**src/rtl/data_bus_bridge_pkg.sv**
```systemverilog
// data_bus_bridge_pkg: shared types and constants for the MEM-stage bus bridge.
//   state_t       bridge FSM states
//   MASK_*        byte-lane mask encodings (bit i selects byte lane i)
//   TIMEOUT_DEF   default REQ-state wait limit when DATA_BUS_BRIDGE_TIMEOUT_EN is defined
//   lane_expand   expands a 4-bit lane mask into a 32-bit bit mask
package data_bus_bridge_pkg;

    typedef enum logic [1:0] {
        ST_IDLE = 2'd0,
        ST_REQ  = 2'd1,
        ST_DONE = 2'd2
    } state_t;

    localparam logic [3:0] MASK_B0 = 4'b0001;
    localparam logic [3:0] MASK_B1 = 4'b0010;
    localparam logic [3:0] MASK_B2 = 4'b0100;
    localparam logic [3:0] MASK_B3 = 4'b1000;
    localparam logic [3:0] MASK_H0 = 4'b0011;
    localparam logic [3:0] MASK_H1 = 4'b1100;
    localparam logic [3:0] MASK_W  = 4'b1111;

    localparam int TIMEOUT_DEF = 64;

    function automatic logic [31:0] lane_expand(input logic [3:0] mask);
        logic [31:0] bits;
        bits = '0;
        for (int i = 0; i < 4; i++) begin
            bits[8*i +: 8] = {8{mask[i]}};
        end
        return bits;
    endfunction

endpackage

```
**src/rtl/data_bus_bridge_if.sv**
```systemverilog
// data_bus_bridge_if: MEM-stage request side plus system-bus side of the bridge.
//   MEM side : memCe, memWr, memRr, memAddr, wtData, w_mask, r_mask -> bridge
//              rdData, stall, err                                   <- bridge
//   Bus side : bus_req, bus_we, bus_addr, bus_wdata, bus_mask        <- bridge
//              bus_ack, bus_err, bus_rdata                           -> bridge
//   modport master : the bridge itself (it masters the bus on behalf of MEM)
//   modport slave  : the environment (MEM stage and bus target)
interface data_bus_bridge_if;

    logic        memCe;
    logic        memWr;
    logic        memRr;
    logic [31:0] memAddr;
    logic [31:0] wtData;
    logic [3:0]  w_mask;
    logic [3:0]  r_mask;
    logic [31:0] rdData;
    logic        stall;
    logic        err;

    logic        bus_req;
    logic        bus_we;
    logic [31:0] bus_addr;
    logic [31:0] bus_wdata;
    logic [3:0]  bus_mask;
    logic        bus_ack;
    logic        bus_err;
    logic [31:0] bus_rdata;

    modport master (
        input  memCe, memWr, memRr, memAddr, wtData, w_mask, r_mask,
        output rdData, stall, err,
        output bus_req, bus_we, bus_addr, bus_wdata, bus_mask,
        input  bus_ack, bus_err, bus_rdata
    );

    modport slave (
        output memCe, memWr, memRr, memAddr, wtData, w_mask, r_mask,
        input  rdData, stall, err,
        input  bus_req, bus_we, bus_addr, bus_wdata, bus_mask,
        output bus_ack, bus_err, bus_rdata
    );

endinterface

```
**src/rtl/data_bus_bridge_align_chk.sv**
```systemverilog
// bridge_align_chk: flags byte-lane masks that do not fit the low address bits.
//   addr_i       [1:0] low address bits
//   mask_i       [3:0] byte-lane mask
//   misaligned_o       1 when the access must not reach the bus
module bridge_align_chk
    import data_bus_bridge_pkg::*;
(
    input  logic [1:0] addr_i,
    input  logic [3:0] mask_i,
    output logic       misaligned_o
);

    always_comb begin
        misaligned_o = 1'b1;
        unique case (mask_i)
            MASK_W:                             misaligned_o = (addr_i != 2'b00);
            MASK_H0, MASK_H1:                   misaligned_o = addr_i[0];
            MASK_B0, MASK_B1, MASK_B2, MASK_B3: misaligned_o = 1'b0;
            default:                            misaligned_o = 1'b1;
        endcase
    end

endmodule

```
**src/rtl/data_bus_bridge.sv**
```systemverilog
// data_bus_bridge: turns MEM-stage load/store requests into single bus
// transactions, stalling the pipeline until the access completes.
//   clk  rising-edge clock
//   rst  synchronous active-high reset
//   io   data_bus_bridge_if.master (MEM request side and bus side)
// Optional feature: define DATA_BUS_BRIDGE_TIMEOUT_EN to abort a bus access
// after TIMEOUT REQ cycles without bus_ack/bus_err (err=1, rdData=0).
//
// state | meaning
// IDLE  | waiting for memCe with memWr/memRr; request latched on entry to REQ/DONE
// REQ   | bus_req high with latched address/data/mask, waiting for ack/err
// DONE  | one-cycle completion: stall low, rdData and err valid
module data_bus_bridge
    import data_bus_bridge_pkg::*;
#(
    parameter int TIMEOUT = TIMEOUT_DEF,
    parameter int WAIT_W  = 8
)
(
    input logic                clk,
    input logic                rst,
    data_bus_bridge_if.master  io
);

    if (TIMEOUT < 1 || TIMEOUT >= (1 << WAIT_W)) begin : g_bad_timeout
        $error("data_bus_bridge: TIMEOUT must be in 1 .. 2**WAIT_W-1");
    end

    state_t      state_q;
    logic [31:0] rd_data_q;
    logic        err_q;
    logic        bus_req_q;
    logic        bus_we_q;
    logic [31:0] addr_q;
    logic [31:0] wdata_q;
    logic [3:0]  mask_q;
    logic        conflict_q;
`ifdef DATA_BUS_BRIDGE_TIMEOUT_EN
    logic [WAIT_W-1:0] wait_q;
`endif

    logic       access_req;
    logic [3:0] req_mask;
    logic       misaligned;

    assign access_req = io.memCe & (io.memWr | io.memRr);
    // Simultaneous memWr/memRr is handled as a store, so the store mask wins.
    assign req_mask   = io.memWr ? io.w_mask : io.r_mask;

    bridge_align_chk u_align_chk (
        .addr_i       (io.memAddr[1:0]),
        .mask_i       (req_mask),
        .misaligned_o (misaligned)
    );

    always_ff @(posedge clk) begin
        if (rst) begin
            state_q    <= ST_IDLE;
            rd_data_q  <= '0;
            err_q      <= 1'b0;
            bus_req_q  <= 1'b0;
            bus_we_q   <= 1'b0;
            addr_q     <= '0;
            wdata_q    <= '0;
            mask_q     <= '0;
            conflict_q <= 1'b0;
`ifdef DATA_BUS_BRIDGE_TIMEOUT_EN
            wait_q     <= '0;
`endif
        end else begin
            unique case (state_q)
                ST_IDLE: begin
                    if (access_req) begin
                        addr_q     <= io.memAddr;
                        wdata_q    <= io.wtData;
                        mask_q     <= req_mask;
                        bus_we_q   <= io.memWr;
                        conflict_q <= io.memWr & io.memRr;
                        if (misaligned) begin
                            state_q   <= ST_DONE;
                            err_q     <= 1'b1;
                            rd_data_q <= '0;
                        end else begin
                            state_q   <= ST_REQ;
                            bus_req_q <= 1'b1;
`ifdef DATA_BUS_BRIDGE_TIMEOUT_EN
                            wait_q    <= '0;
`endif
                        end
                    end
                end
                ST_REQ: begin
                    if (io.bus_err) begin
                        state_q   <= ST_DONE;
                        bus_req_q <= 1'b0;
                        err_q     <= 1'b1;
                        rd_data_q <= '0;
                    end else if (io.bus_ack) begin
                        state_q   <= ST_DONE;
                        bus_req_q <= 1'b0;
                        err_q     <= conflict_q;
                        rd_data_q <= bus_we_q ? '0 : (io.bus_rdata & lane_expand(mask_q));
                    end
`ifdef DATA_BUS_BRIDGE_TIMEOUT_EN
                    else if (wait_q == WAIT_W'(TIMEOUT - 1)) begin
                        state_q   <= ST_DONE;
                        bus_req_q <= 1'b0;
                        err_q     <= 1'b1;
                        rd_data_q <= '0;
                    end else begin
                        wait_q <= wait_q + 1'b1;
                    end
`endif
                end
                ST_DONE: begin
                    // rdData/err are only meaningful for this single cycle.
                    state_q   <= ST_IDLE;
                    err_q     <= 1'b0;
                    rd_data_q <= '0;
                end
                default: begin
                    state_q   <= ST_IDLE;
                    bus_req_q <= 1'b0;
                    err_q     <= 1'b0;
                end
            endcase
        end
    end

    // The IDLE term must be combinational so the pipeline freezes in the
    // same cycle the request is presented.
    assign io.stall     = (state_q == ST_REQ) |
                          ((state_q == ST_IDLE) & access_req & ~rst);
    assign io.rdData    = rd_data_q;
    assign io.err       = err_q;
    assign io.bus_req   = bus_req_q;
    assign io.bus_we    = bus_we_q;
    assign io.bus_addr  = addr_q;
    assign io.bus_wdata = wdata_q;
    assign io.bus_mask  = mask_q;

endmodule

```
**src/flat_wrapper.sv**
```systemverilog
// flat-port wrapper written by rule: the top's interface ports become plain ports
module data_bus_bridge_flat import data_bus_bridge_pkg::*;
#(
    parameter int TIMEOUT = TIMEOUT_DEF,
    parameter int WAIT_W  = 8
)
  (clk, rst, io_memCe, io_memWr, io_memRr, io_memAddr, io_wtData, io_w_mask, io_r_mask, io_rdData, io_stall, io_err, io_bus_req, io_bus_we, io_bus_addr, io_bus_wdata, io_bus_mask, io_bus_ack, io_bus_err, io_bus_rdata);
  data_bus_bridge_if io_i ();
  input logic clk;
  input logic rst;
  input wire logic [$bits(io_i.memCe)-1:0] io_memCe;
  input wire logic [$bits(io_i.memWr)-1:0] io_memWr;
  input wire logic [$bits(io_i.memRr)-1:0] io_memRr;
  input wire logic [$bits(io_i.memAddr)-1:0] io_memAddr;
  input wire logic [$bits(io_i.wtData)-1:0] io_wtData;
  input wire logic [$bits(io_i.w_mask)-1:0] io_w_mask;
  input wire logic [$bits(io_i.r_mask)-1:0] io_r_mask;
  output wire logic [$bits(io_i.rdData)-1:0] io_rdData;
  output wire logic [$bits(io_i.stall)-1:0] io_stall;
  output wire logic [$bits(io_i.err)-1:0] io_err;
  output wire logic [$bits(io_i.bus_req)-1:0] io_bus_req;
  output wire logic [$bits(io_i.bus_we)-1:0] io_bus_we;
  output wire logic [$bits(io_i.bus_addr)-1:0] io_bus_addr;
  output wire logic [$bits(io_i.bus_wdata)-1:0] io_bus_wdata;
  output wire logic [$bits(io_i.bus_mask)-1:0] io_bus_mask;
  input wire logic [$bits(io_i.bus_ack)-1:0] io_bus_ack;
  input wire logic [$bits(io_i.bus_err)-1:0] io_bus_err;
  input wire logic [$bits(io_i.bus_rdata)-1:0] io_bus_rdata;
  assign io_i.memCe = io_memCe;
  assign io_i.memWr = io_memWr;
  assign io_i.memRr = io_memRr;
  assign io_i.memAddr = io_memAddr;
  assign io_i.wtData = io_wtData;
  assign io_i.w_mask = io_w_mask;
  assign io_i.r_mask = io_r_mask;
  assign io_rdData = io_i.rdData;
  assign io_stall = io_i.stall;
  assign io_err = io_i.err;
  assign io_bus_req = io_i.bus_req;
  assign io_bus_we = io_i.bus_we;
  assign io_bus_addr = io_i.bus_addr;
  assign io_bus_wdata = io_i.bus_wdata;
  assign io_bus_mask = io_i.bus_mask;
  assign io_i.bus_ack = io_bus_ack;
  assign io_i.bus_err = io_bus_err;
  assign io_i.bus_rdata = io_bus_rdata;
  data_bus_bridge #(.TIMEOUT(TIMEOUT), .WAIT_W(WAIT_W)) u_core (.clk(clk), .rst(rst), .io(io_i));
endmodule
```
**config.mk**
```make
export PLATFORM = ihp-sg13g2
export DESIGN_NAME = data_bus_bridge_flat
export DESIGN_NICKNAME = d
export VERILOG_FILES = /design/src/rtl/data_bus_bridge_pkg.sv /design/src/rtl/data_bus_bridge_if.sv /design/src/rtl/data_bus_bridge_align_chk.sv /design/src/rtl/data_bus_bridge.sv /design/src/flat_wrapper.sv
export SDC_FILE = /design/constraint.sdc
export NUM_CORES = 1
export LEC_CHECK = 0
export ABC_AREA = 1
export BUFFER_PORTS_ARGS = -buffer_cell sg13g2_buf_4
export CAP_MARGIN = 20
export CORE_UTILIZATION = 49
export DETAILED_ROUTE_END_ITERATION = 6
export PLACE_DENSITY = 0.85
export SYNTH_ARGS = -nofsm -noshare
export SYNTH_HDL_FRONTEND = slang
export SYNTH_HIERARCHICAL = 1
export SYNTH_SLANG_ARGS = --single-unit
export TNS_END_PERCENT = 5
```
**constraint.sdc**
```tcl
create_clock -name clk -period 2.7 [get_ports clk]
set_input_delay 0 -clock clk [delete_from_list [all_inputs] [get_ports clk]]
set_output_delay 0 -clock clk [all_outputs]
set_load 0.005 [all_outputs]
```
# After elaboration in Yosys (flattened, before gate mapping)
# Index checks and enable logic that the tools add are counted.
totals:
  output_inout_bits: 104
  ff_bits: 106
  word_cells: 64
op_classes:
  muxes: 23
  bitwise_logic: 9
  eq_ne: 13
  reduce_logical: 10
ops:
  columns: ["cell", "count"]
  rows:
  - ["2-to-1 mux 32 bit", 5]
  - ["one-hot mux 32 bit (3 select lines)", 1]
  - ["AND 32 bit", 1]
  - ["== test 4 bit, second input constant", 3]
  - ["== test 4 x 2 -> 1 bit, second input constant", 2]
  - ["2-to-1 mux 1 bit", 8]
  - ["2-to-1 mux 2 bit", 4]
  - ["AND reduction 4 bit", 2]
  - ["one-hot mux 1 bit (3 select lines)", 2]
  - ["AND 1 bit", 4]
  - ["== test 4 x 1 -> 1 bit, second input constant", 1]
  - ["== test 4 x 3 -> 1 bit, second input constant", 1]
  - ["2-to-1 mux 4 bit", 1]
  - ["!= test 2 x 1 -> 1 bit, second input constant", 2]
  - ["one-hot mux 2 bit (2 select lines)", 1]
  - ["AND reduction 2 bit", 2]
  - ["OR reduction 4 bit", 1]
  - ["!= test 3 bit, second input constant", 1]
  - ["AND reduction 3 bit", 1]
  - ["nonzero test 3 bit", 1]
  - ["== test 2 x 1 -> 1 bit, second input constant", 1]
  - ["== test 2 bit, second input constant", 1]
  - ["zero test 2 bit", 1]
  - ["!= test 2 bit, second input constant", 1]
  - ["5 further kinds", 7]

# Logic depth before layout (Yosys ltp)
# Gate-level depths: netlist of the first run.
depth:
  depth_word: 7
  mapped_depth: 13
  mapped_depth_nobuf: 11

# Modules after synthesis
# Netlist of the first run, hierarchy kept.
modules_own_cells:
  columns: ["module", "area_each_um2", "cells_each", "n_inst"]
  rows:
  - ["data_bus_bridge", 9277.0, 547, 1]
  - ["bridge_align_chk", 117.9, 12, 1]

# Worst setup path after synthesis of the first run
# Ideal clock, no wire load.
synth_timing:
  path_type: "input -> register"
  start: "input io_memWr"
  end: "register u_core.rd_data_q[10], in the netlist u_core/io.rdData[10]"
  cell_stages: 13
  slack_ps: 1473
  arrival_ps: 1095
  path_cell_list: "buf_8 -> mux2_1 -> nor2_2 -> xnor2_1 -> nor2_1 -> nor2b_2 -> inv_1 -> a21oi_2 -> nand3_1 -> buf_8 -> buf_16 -> nand2_2 -> a21oi_2"
synth_between:
  elab_chain_cells: 6
  elab_cells_between_ends: 16
  classes_between: "9 x eq/ne; 2 x mux; 2 x bitwise; 3 x reduce/logical"
synth_lines:
  columns: ["item", "line_no", "source"]
  rows:
  - ["from (decl)", "flat_wrapper.sv:12", "input wire logic [$bits(io_i.memWr)-1:0] io_memWr;"]
  - ["2-to-1 mux 4 bit *", "data_bus_bridge.sv:48", "assign req_mask = io.memWr ? io.w_mask : io.r_mask;"]
  - ["via u_core.req_mask[0]", "data_bus_bridge.sv:43", "logic [3:0] req_mask;"]
  - ["== test 4 x 1 -> 1 bit, or another cell as far along", "data_bus_bridge_align_chk.sv:15", "unique case (mask_i)"]
  - ["OR reduction 4 bit / OR reduction 2 bit (equally long branches)", "data_bus_bridge_align_chk.sv:15", null]
  - ["one-hot mux 1 bit (3 select lines) *", "data_bus_bridge_align_chk.sv:15", null]
  - ["via u_core.misaligned", "data_bus_bridge.sv:44", "logic misaligned;"]
  - ["!= test 2 x 1 -> 1 bit (no line) *", null, null]
  - ["AND reduction 4 bit (no line) *", null, null]
  - ["to (signal assigned)", "data_bus_bridge.sv:102", "rd_data_q <= bus_we_q ? '0 : (io.bus_rdata & lane_expand(mask_q));"]
  - ["to (decl)", "data_bus_bridge.sv:30", "logic [31:0] rd_data_q;"]
# The timed path passes the listed nets; every way through them passes the cells marked *.
# A chain may end at the register's enable or synchronous reset.

# Worst setup path in the final report of the first run
layout_timing:
  start: "register u_core.state_q[0]"
  end: "register u_core.wdata_q[19], in the netlist u_core/io.bus_wdata[19]"
layout_between:
  elab_chain_cells: 2
layout_lines:
  columns: ["item", "line_no", "source"]
  rows:
  - ["from (decl)", "data_bus_bridge.sv:29", "state_t state_q;"]
  - ["from (signal assigned)", "data_bus_bridge.sv:58", "state_q <= ST_IDLE;"]
  - ["from (signal assigned)", "data_bus_bridge.sv:80", "state_q <= ST_DONE;"]
  - ["from (signal assigned)", "data_bus_bridge.sv:84", "state_q <= ST_REQ;"]
  - ["zero test 2 bit", "data_bus_bridge.sv:71", "unique case (state_q)"]
  - ["AND reduction 2 bit (no line)", null, null]
  - ["to (signal assigned)", "data_bus_bridge.sv:75", "wdata_q <= io.wtData;"]
  - ["to (decl)", "data_bus_bridge.sv:35", "logic [31:0] wdata_q;"]
# No other way between the ends.

==> results of run 1 <==
## worst reg2reg max path, stage by stage (launching register included)
cell and delay [ps]:
dfrbpq_1 230, nor2_2 130, nand2_1 230, buf_1 200
buf_1 160, buf_1 160, buf_1 170, o21ai_1 150
a21oi_1 70
## sequential cells by signal, indices dropped and copies added, names as in the netlist
name	flops
u_core/io.bus_wdata	32
u_core/io.bus_addr	32
u_core/io.bus_we	1
u_core/conflict_q	1
u_core/io.err	1
u_core/state_q	2
u_core/io.bus_req	1
u_core/io.bus_mask	4
u_core/io.rdData	32
## Yosys cell counts (all sizes together)
cell / instances / area (sq um)
a21oi: 99 / 1010
o21ai: 72 / 653
mux2: 4 / 72.6
dfrbpq: 106 / 5190
nand4: 24 / 261
nand2b: 3 / 32.7
nor2b: 30 / 276
nand2: 47 / 421
tiehi: 1 / 7.26
nand3b: 1 / 12.7
nand3: 19 / 172
nor3: 1 / 9.07
nor2: 28 / 232
buf: 44 / 591
xnor2: 1 / 14.5
inv: 79 / 434
## logic make-up after synthesis
logic type      count (synthesis)
compound gates                171
xor+xnor                        1
buf+inv                       123
flops                         106
mux                             4
other cells                     1
simple gates                  153
## worst max path at each step
stage,end
2_1_floorplan,u_core/io.rdData[10]
3_3_place_gp,u_core/io.rdData[13]
3_5_place_dp,u_core/io.rdData[19]
4_1_cts,u_core/io.rdData[19]
5_1_grt,u_core/io.bus_wdata[19]
6_report,u_core/io.bus_wdata[19]
## per-layer routing
metal   global-route usage [%]  wire length (microns)  vias to the layer above
Metal2                    31.8                  14300                     2419
Metal5                       0                      0                        -
Metal3                    16.7                  10700                      202
Metal1                       -                      -                     2706
Metal4                   0.971                   1450                        0
## area by class of cell
type	instances	area [sq um]	area share (%)
Clock buffer	17	392	2.59
Clock inverter	6	32.7	0.216
Multi-Input combinational cell	329	3170	20.9
Timing Repair Buffer	368	5140	34.0
Tie cell	106	769	5.08
Sequential cell	106	5190	34.3
Inverter	79	434	2.87
## power breakdown
| group | total [mW] | switching [mW] | internal [mW] |
|---|---|---|---|
| Sequential | 2.35 | 0.0562 | 2.30 |
| Combinational | 0.699 | 0.325 | 0.374 |
| Clock | 0.827 | 0.373 | 0.454 |
| Total | 3.88 | 0.754 | 3.13 |
## per-stage QoR
stage / utilization (%) / instance area [sq um] / hold slack, ps / std cells
3_3_place_gp: 69.6 / 13100 / 178 / 887
5_1_grt: 80.7 / 15100 / 49.8 / 1011
3_5_place_dp: 69.6 / 13100 / 178 / 887
4_1_cts: 80.7 / 15100 / 36.5 / 1011
6_report: 80.7 / 15100 / 52.5 / 1011
2_1_floorplan: - / 10200 / 116 / 664
==> impl_metrics.tcl, run 1 <==
set metrics [dict create \
    crit_chain "nor2_2 > nand2_1 > buf_1 > buf_1 > buf_1 > buf_1 > o21ai_1 > a21oi_1" \
    cpMostUsedCell "buf_1" \
    antenna_cells 0 \
    hpwlAfterDp_microns 18600 \
    dieWidth_microns 173 \
    path_buf_inv 4 \
    cts_buffers 17 \
    cts-root-buf "buf_4" \
    yosys.area_share.simple_pct 15.1 \
    start_util_pct 50.1 \
    relSlewSlack_pct 87.2 \
    synthCells 559 \
    numPortBuffers 214 \
    cp-end-kind "flip-flop" \
    dieArea_sq_um 30100 \
    leakagePower_nw 385 \
    ant_nets 0 \
    ios 215 \
    htree_levels 4 \
    synth_compound_area_share_pct 17.7 \
    track_usage_pct 11.9 \
    fmax_ghz 0.612 \
    synth_seq_cells 106 \
    wl_microns 26500 \
    max-clock-path-buffers 2 \
    synth-xor-area-share_pct 0.154 \
    syn_to_final_growth_pct 61.0 \
    path_class "flip-flop to flip-flop" \
    period_needed_ps 1630 \
    postCtsSetupRepairBufs 0 \
    worst_slack_ps 1070 \
    nFillCells 665 \
    cpPeakStageDelay_ps 230 \
    maxSlewViolCount 0 \
    path_max_fanout 8 \
    startpoint "u_core/state_q[0]" \
    setup_viol 0 \
    tightest_slew_ps 321 \
    status "finished with violations" \
    netlist_area_sq_um 9390 \
    path_clk_slew_ps 40 \
    drive_gt1_share_pct 28.3 \
    grt_pass1_vias 5565 \
    power.density_nw_per_um2 256 \
    reg2reg_slack_ps 1070 \
    ctsHoldBuffers 101 \
    gr-total-overflow 0 \
    total_power_mw 3.88 \
    finalClockSkew_ps 4.49 \
    tns_ps 0 \
    synth_mux_area_share_pct 0.772 \
    synth.avg_cell_area_sq_um 16.8 \
    pre_cts_ws_ps 1140 \
    final_common_cell "buf_4" \
    viasPerCell 5.27 \
    violations "max-fanout violations" \
    r2r_end "u_core/io.bus_wdata[19]" \
    critical_path_required_ps 2910 \
    rsz0062_at_grt "no" \
    dr_total_vias 5327 \
    vdd_ir_drop_max_mv 3.63 \
    startpoint_type "flip-flop" \
    firstDrtPassIters 5 \
    drc_errors 0 \
    cp_top_family "buffers and inverters" \
    cts_sinks 106 \
    final_cell_mix "buf_4 (215), dfrbpq_1 (106), tiehi (106)" \
    critical-path-slowest-cell "dfrbpq_1" \
    hold_depth 4 \
    ys_seq_area_share_pct 55.3 \
    tap_cells 0 \
    path_depth 8 \
    ys_types 26 \
    r2r_start "u_core/state_q[0]" \
    wl_per_cell_microns 26.2 \
    worstPathArrival_ps 1850 \
    cts_tree "done" \
    drv_fanout 1 \
    die_h_microns 173 \
    hold_viol_final 0 \
    rows 36 \
    grt_max_degree 17 \
    hold_path_end "u_core/io.bus_mask[2]" \
    yosysWarnings 5 \
    clkLatencyLatePin_ps 340 \
    synth_comb_area_leader "compound AO/OA/AOI/OAI gates" \
    grt_pass1_wl_microns 40700 \
    hold_class "primary input to flip-flop" \
    drtIter0Drc 345 \
    hold_start "io_w_mask[2]" \
    ctsResizeCount 0 \
    period_share_pct 60.5 \
    gp_congestion 0.607 \
    antenna_found_initial 0 \
    maxCapViolCount 0 \
    layout.nets 1118 \
    core-area_sq_um 18700 \
    rr_worst_depth 8 \
]
(Power assumes the default switching activity.)
==> run 2, diff against run 1 <==
clock period = 1.56 ns   (was 2.7 ns; I/O delays follow)
==> run 2 against run 1 <==
Net effect:
- the flow still finishes with violations (max-fanout violations)
- count of clock-buffer cells in the layout did not move
- worst hold slack got worse by 14 ps
- sequential power rose by 74%
- combinational power rose by 77%
- via count rose by 3.2%
- global-route usage rose by 0.51 points
==> impl_metrics.tcl, run 2 (synthesis gave the netlist of run 1 again) <==
set metrics [dict create \
    grtUsagemetal3_pct 17.4 \
    path_clk_slew_ps 40 \
    dieWidth_microns 173 \
    place_area_sq_um 13100 \
    max-clock-path-buffers 2 \
    grt_pass1_wl_microns 42200 \
    r2r_end "u_core/io.rdData[14]" \
    grt_max_degree 17 \
    finalClockSkew_ps 3.86 \
    syn_to_final_growth_pct 61.8 \
    leakagePower_nw 382 \
    cp-end-kind "flip-flop" \
    wl_microns 27600 \
    critical-path-slowest-cell "dlygate4sd3_1" \
    drtIter0Drc 342 \
    cts_buffers 17 \
    setup_viol 0 \
    total_power_mw 6.76 \
    cpMostUsedCell "nand3_1" \
    dr_total_vias 5499 \
    violations "max-fanout violations" \
    power.density_nw_per_um2 444 \
    relSlewSlack_pct 86.6 \
    critical_path_required_ps 1790 \
    worstPathArrival_ps 1700 \
    tightest_slew_ps 337 \
    final_cell_mix "buf_4 (216), dfrbpq_1 (106), tiehi (106)" \
    firstDrtPassIters 5 \
    final_common_cell "buf_4" \
    core-area_sq_um 18700 \
    drv_fanout 1 \
    gr-total-overflow 0 \
    metal2_usage_pct 33.6 \
    cpPeakStageDelay_ps 370 \
    hold_viol_final 0 \
    vdd_ir_drop_max_mv 21.4 \
    status "finished with violations" \
    viasPerCell 5.40 \
    period_share_pct 94.7 \
    r2r_start "u_core/state_q[1]" \
    hold_depth 5 \
    cts_sinks 106 \
    metal4_usage_pct 0.687 \
    grt_pass1_vias 5680 \
    track_usage_pct 12.4 \
    rsz0062_at_grt "no" \
    numPortBuffers 214 \
    ant_nets 0 \
    htree_levels 4 \
    rr_worst_depth 6 \
    cts_tree "done" \
    cts-root-buf "buf_4" \
    tap_cells 0 \
    dieArea_sq_um 30100 \
    hpwlAfterDp_microns 18900 \
    crit_chain "inv_1 > nand3_1 > nand3_1 > nand2_2 > a21oi_2 > dlygate4sd3_1" \
    gp_congestion 0.594 \
    fin_area_sq_um 15200 \
    seq_area_sq_um 5190 \
    path_max_fanout 7 \
    fin_util_pct 81.1 \
    worst_slack_ps 83.4 \
    layout.nets 1126 \
    ios 215 \
    wl_per_cell_microns 27.0 \
    maxCapViolCount 0 \
    pre_cts_ws_ps 89.6 \
    antenna_found_initial 0 \
    top_usage_layer "Metal2" \
    multi_input_area_sq_um 3170 \
    fmax_ghz 0.677 \
    period_needed_ps 1480 \
    drive_gt1_share_pct 28.5 \
    drc_errors 0 \
    hold_class "primary input to flip-flop" \
    start_util_pct 50.1 \
    reg2reg_slack_ps 80 \
    die_h_microns 173 \
    antenna_cells 0 \
    rows 36 \
    clkLatencyLatePin_ps 340 \
    hold_path_end "u_core/io.bus_req" \
    nFillCells 658 \
    maxSlewViolCount 0 \
    hold_start "io_bus_ack" \
    tns_ps 0 \
    path_class "flip-flop to flip-flop" \
    startpoint_type "flip-flop" \
]
==> run 2: changes by cell type in the layout (fill, tap and decap cells not counted) <==
| cell | before | now |
|---|---|---|
| buf_1 | 53 | 57 |
| buf_2 | 0 | 3 |
| buf_4 | 215 | 216 |
==> run 2: worst max path at each step <==
stage | from | endpoint | cells after the start
2_1_floorplan | io_memWr | u_core/io.rdData[10] | 13
3_3_place_gp | io_memWr | u_core/io.rdData[13] | 12
3_5_place_dp | io_memWr | u_core/io.rdData[10] | 12
4_1_cts | u_core/state_q[1] | u_core/io.rdData[14] | 6
5_1_grt | u_core/state_q[1] | u_core/io.rdData[14] | 6
6_report | u_core/state_q[1] | u_core/io.rdData[14] | 6
==> run 2: cell type report <==
type | instances | area share [%]
Clock buffer | 17 | 2.58
Clock inverter | 6 | 0.215
Inverter | 79 | 2.85
Multi-Input combinational cell | 329 | 20.9
Sequential cell | 106 | 34.2
Tie cell | 106 | 5.06
Timing Repair Buffer | 376 | 34.3
==> run 2: critical path: cells and delay by family (launching register included) <==
kind                   cells  cell delay, ps
and+or+nand+nor            3             650
buffers and inverters      2             460
DFF                        1             200
AOI/OAI and AO/OA          1              60
==> run 2: through the flow <==
step / cells / hold slack [ps]
5_1_grt: 1019 / 36.5
2_1_floorplan: 664 / 116
3_3_place_gp: 895 / 172
4_1_cts: 1019 / 21.2
6_report: 1019 / 38.8
3_5_place_dp: 895 / 176
==> run 2: what timing repair did <==
item                       CTS  global route
resized for setup            0             1
setup endpoints to repair    0             1
setup buffers                0             0
hold buffers               101             0
hold endpoints to repair   101             0
==> run 2: where the power goes <==
group	total, mW	internal, mW	switching [mW]
Sequential	4.08	3.98	0.101
Clock	1.44	0.787	0.653
Combinational	1.24	0.660	0.579
Total	6.76	5.42	1.33
==> run 2: per-layer routing <==
layer   up-vias  share of wire (%)  routed length (microns)
Metal3      228                 40                    11200
Metal2     2537                 54                    15000
Metal1     2732                  -                        -
Metal4        2                5.2                     1450
Metal5        -              0.018                        5
==> run 3, diff against run 2 <==
clock period = 1.5 ns   (was 1.56 ns; I/O delays follow)
==> run 3 against run 2 <==
Net effect:
- the run still ends with max-fanout violations unresolved
- final cell count about the same
- combinational power grew 5%
- clock skew grew 3.6 ps
- die area is the same
- critical path depth is the same
- via count increased by 1.5%
- critical endpoint is now u_core/io.bus_addr[6]
- highest routed layer is now Metal4
==> impl_metrics.tcl, run 3 (synthesis gave the netlist of run 1 again) <==
set metrics [dict create \
    track_usage_pct 12.8 \
    violations "max-fanout violations" \
    gp_congestion 0.618 \
    pre_cts_ws_ps 65.6 \
    layout.nets 1125 \
    cts_buffers 17 \
    wl_per_cell_microns 28.0 \
    numPortBuffers 214 \
    drv_fanout 1 \
    grt_pass1_wl_microns 43100 \
    grt_pass1_vias 5607 \
    metal2_usage_pct 35.0 \
    cp_top_family "buffers and inverters" \
    place_inst 891 \
    setup_viol 0 \
    final_cell_mix "buf_4 (215), dfrbpq_1 (106), tiehi (106)" \
    gr-total-overflow 0 \
    cts-root-buf "buf_4" \
    multi_input_area_sq_um 3170 \
    rows 36 \
    seq_area_sq_um 5190 \
    antenna_cells 0 \
    nFillCells 648 \
    maxCapViolCount 0 \
    wl_microns 28600 \
    path_clk_slew_ps 40 \
    cp-end-kind "flip-flop" \
    power.density_nw_per_um2 464 \
    worstPathArrival_ps 1590 \
    dr_total_vias 5581 \
    cts_sinks 106 \
    syn_to_final_growth_pct 61.8 \
    crit_chain "nor2_2 > nand2_1 > buf_1 > buf_1 > o21ai_1 > a21oi_1" \
    holdWs_ps 43.4 \
    firstDrtPassIters 5 \
    dieArea_sq_um 30100 \
    dieWidth_microns 173 \
    drtIter0Drc 388 \
    cpPeakStageDelay_ps 230 \
    critical-path-slowest-cell "dfrbpq_1" \
    hold_viol_final 0 \
    cts_tree "done" \
    tightest_slew_ps 353 \
    fin_util_pct 81.1 \
    grtUsagemetal3_pct 17.4 \
    top_usage_layer "Metal2" \
    status "finished with violations" \
    worst_slack_ps 111 \
    leakagePower_nw 387 \
    fmax_ghz 0.720 \
    finalClockSkew_ps 7.50 \
    tns_ps 0 \
    grt_max_degree 17 \
    period_needed_ps 1390 \
    maxSlewViolCount 0 \
    drive_gt1_share_pct 28.7 \
    ant_nets 0 \
    viasPerCell 5.48 \
    hold_class "primary input to flip-flop" \
    die_h_microns 173 \
    startpoint_type "flip-flop" \
    clkLatencyLatePin_ps 340 \
    critical_path_required_ps 1700 \
    ios 215 \
    vdd_ir_drop_max_mv 5.81 \
    htree_levels 4 \
    period_share_pct 92.6 \
    start_util_pct 50.1 \
    cpMostUsedCell "buf_1" \
    metal4_usage_pct 0.836 \
    path_buf_inv 2 \
    path_max_fanout 8 \
    path_class "flip-flop to flip-flop" \
    drc_errors 0 \
    relSlewSlack_pct 85.9 \
    instances_no_fill 1018 \
    max-clock-path-buffers 2 \
    hpwlAfterDp_microns 19000 \
    final_common_cell "buf_4" \
    tap_cells 0 \
    antenna_found_initial 0 \
    rsz0062_at_grt "no" \
    core-area_sq_um 18700 \
]
[run 3: path summary, 6_finish.rpt]
check                         from                    end  slack (ps)  cells after the start
max reg2reg      u_core/state_q[0]  u_core/io.bus_addr[6]         110                      6
min reg2reg  u_core/io.bus_addr[0]  u_core/io.bus_addr[0]         290                      2
max              u_core/state_q[0]  u_core/io.bus_addr[6]         110                      6
min                   io_w_mask[0]  u_core/io.bus_mask[0]          40                      4
[run 3: timing repair]
item / in CTS / in global routing
hold buffers: 100 / 0
setup buffers: 0 / 4
resized for setup: 0 / 1
hold endpoints to repair: 103 / 0
setup endpoints to repair: 0 / 1
[run 3: metal layers]
| layer | wire length, microns | up-vias |
|---|---|---|
| Metal1 | - | 2733 |
| Metal3 | 11300 | 284 |
| Metal5 | 0 | - |
| Metal4 | 1830 | 0 |
| Metal2 | 15400 | 2564 |
[run 3: final cells by class]
class,count,area share (%)
timing repair buffer,375,34.3
sequential,106,34.2
multi-input combinational,329,20.9
tie,106,5.06
inverter,79,2.85
clock buffer,17,2.58
clock inverter,6,0.215
[run 3: worst register-to-register path, delay by kind of cell (launching register included)]
family                 cells  stage delay [ps]
buffers and inverters      2              380
AND/OR/NAND/NOR            2              350
flip-flops                 1              230
AO/OA/AOI/OAI              2              290
[run 3: where the power goes]
| group | switching, mW | total, mW | internal (mW) |
|---|---|---|---|
| Combinational | 0.614 | 1.30 | 0.688 |
| Sequential | 0.107 | 4.24 | 4.14 |
| Clock | 0.687 | 1.51 | 0.818 |
| Total | 1.41 | 7.05 | 5.64 |
[run 3: stage by stage]
step           area [sq um]  power (mW)
2_1_floorplan         10200        4.81
3_3_place_gp          13100        5.30
3_5_place_dp          13100        5.34
4_1_cts               15200        7.01
5_1_grt               15200        7.31
6_report              15200        7.05
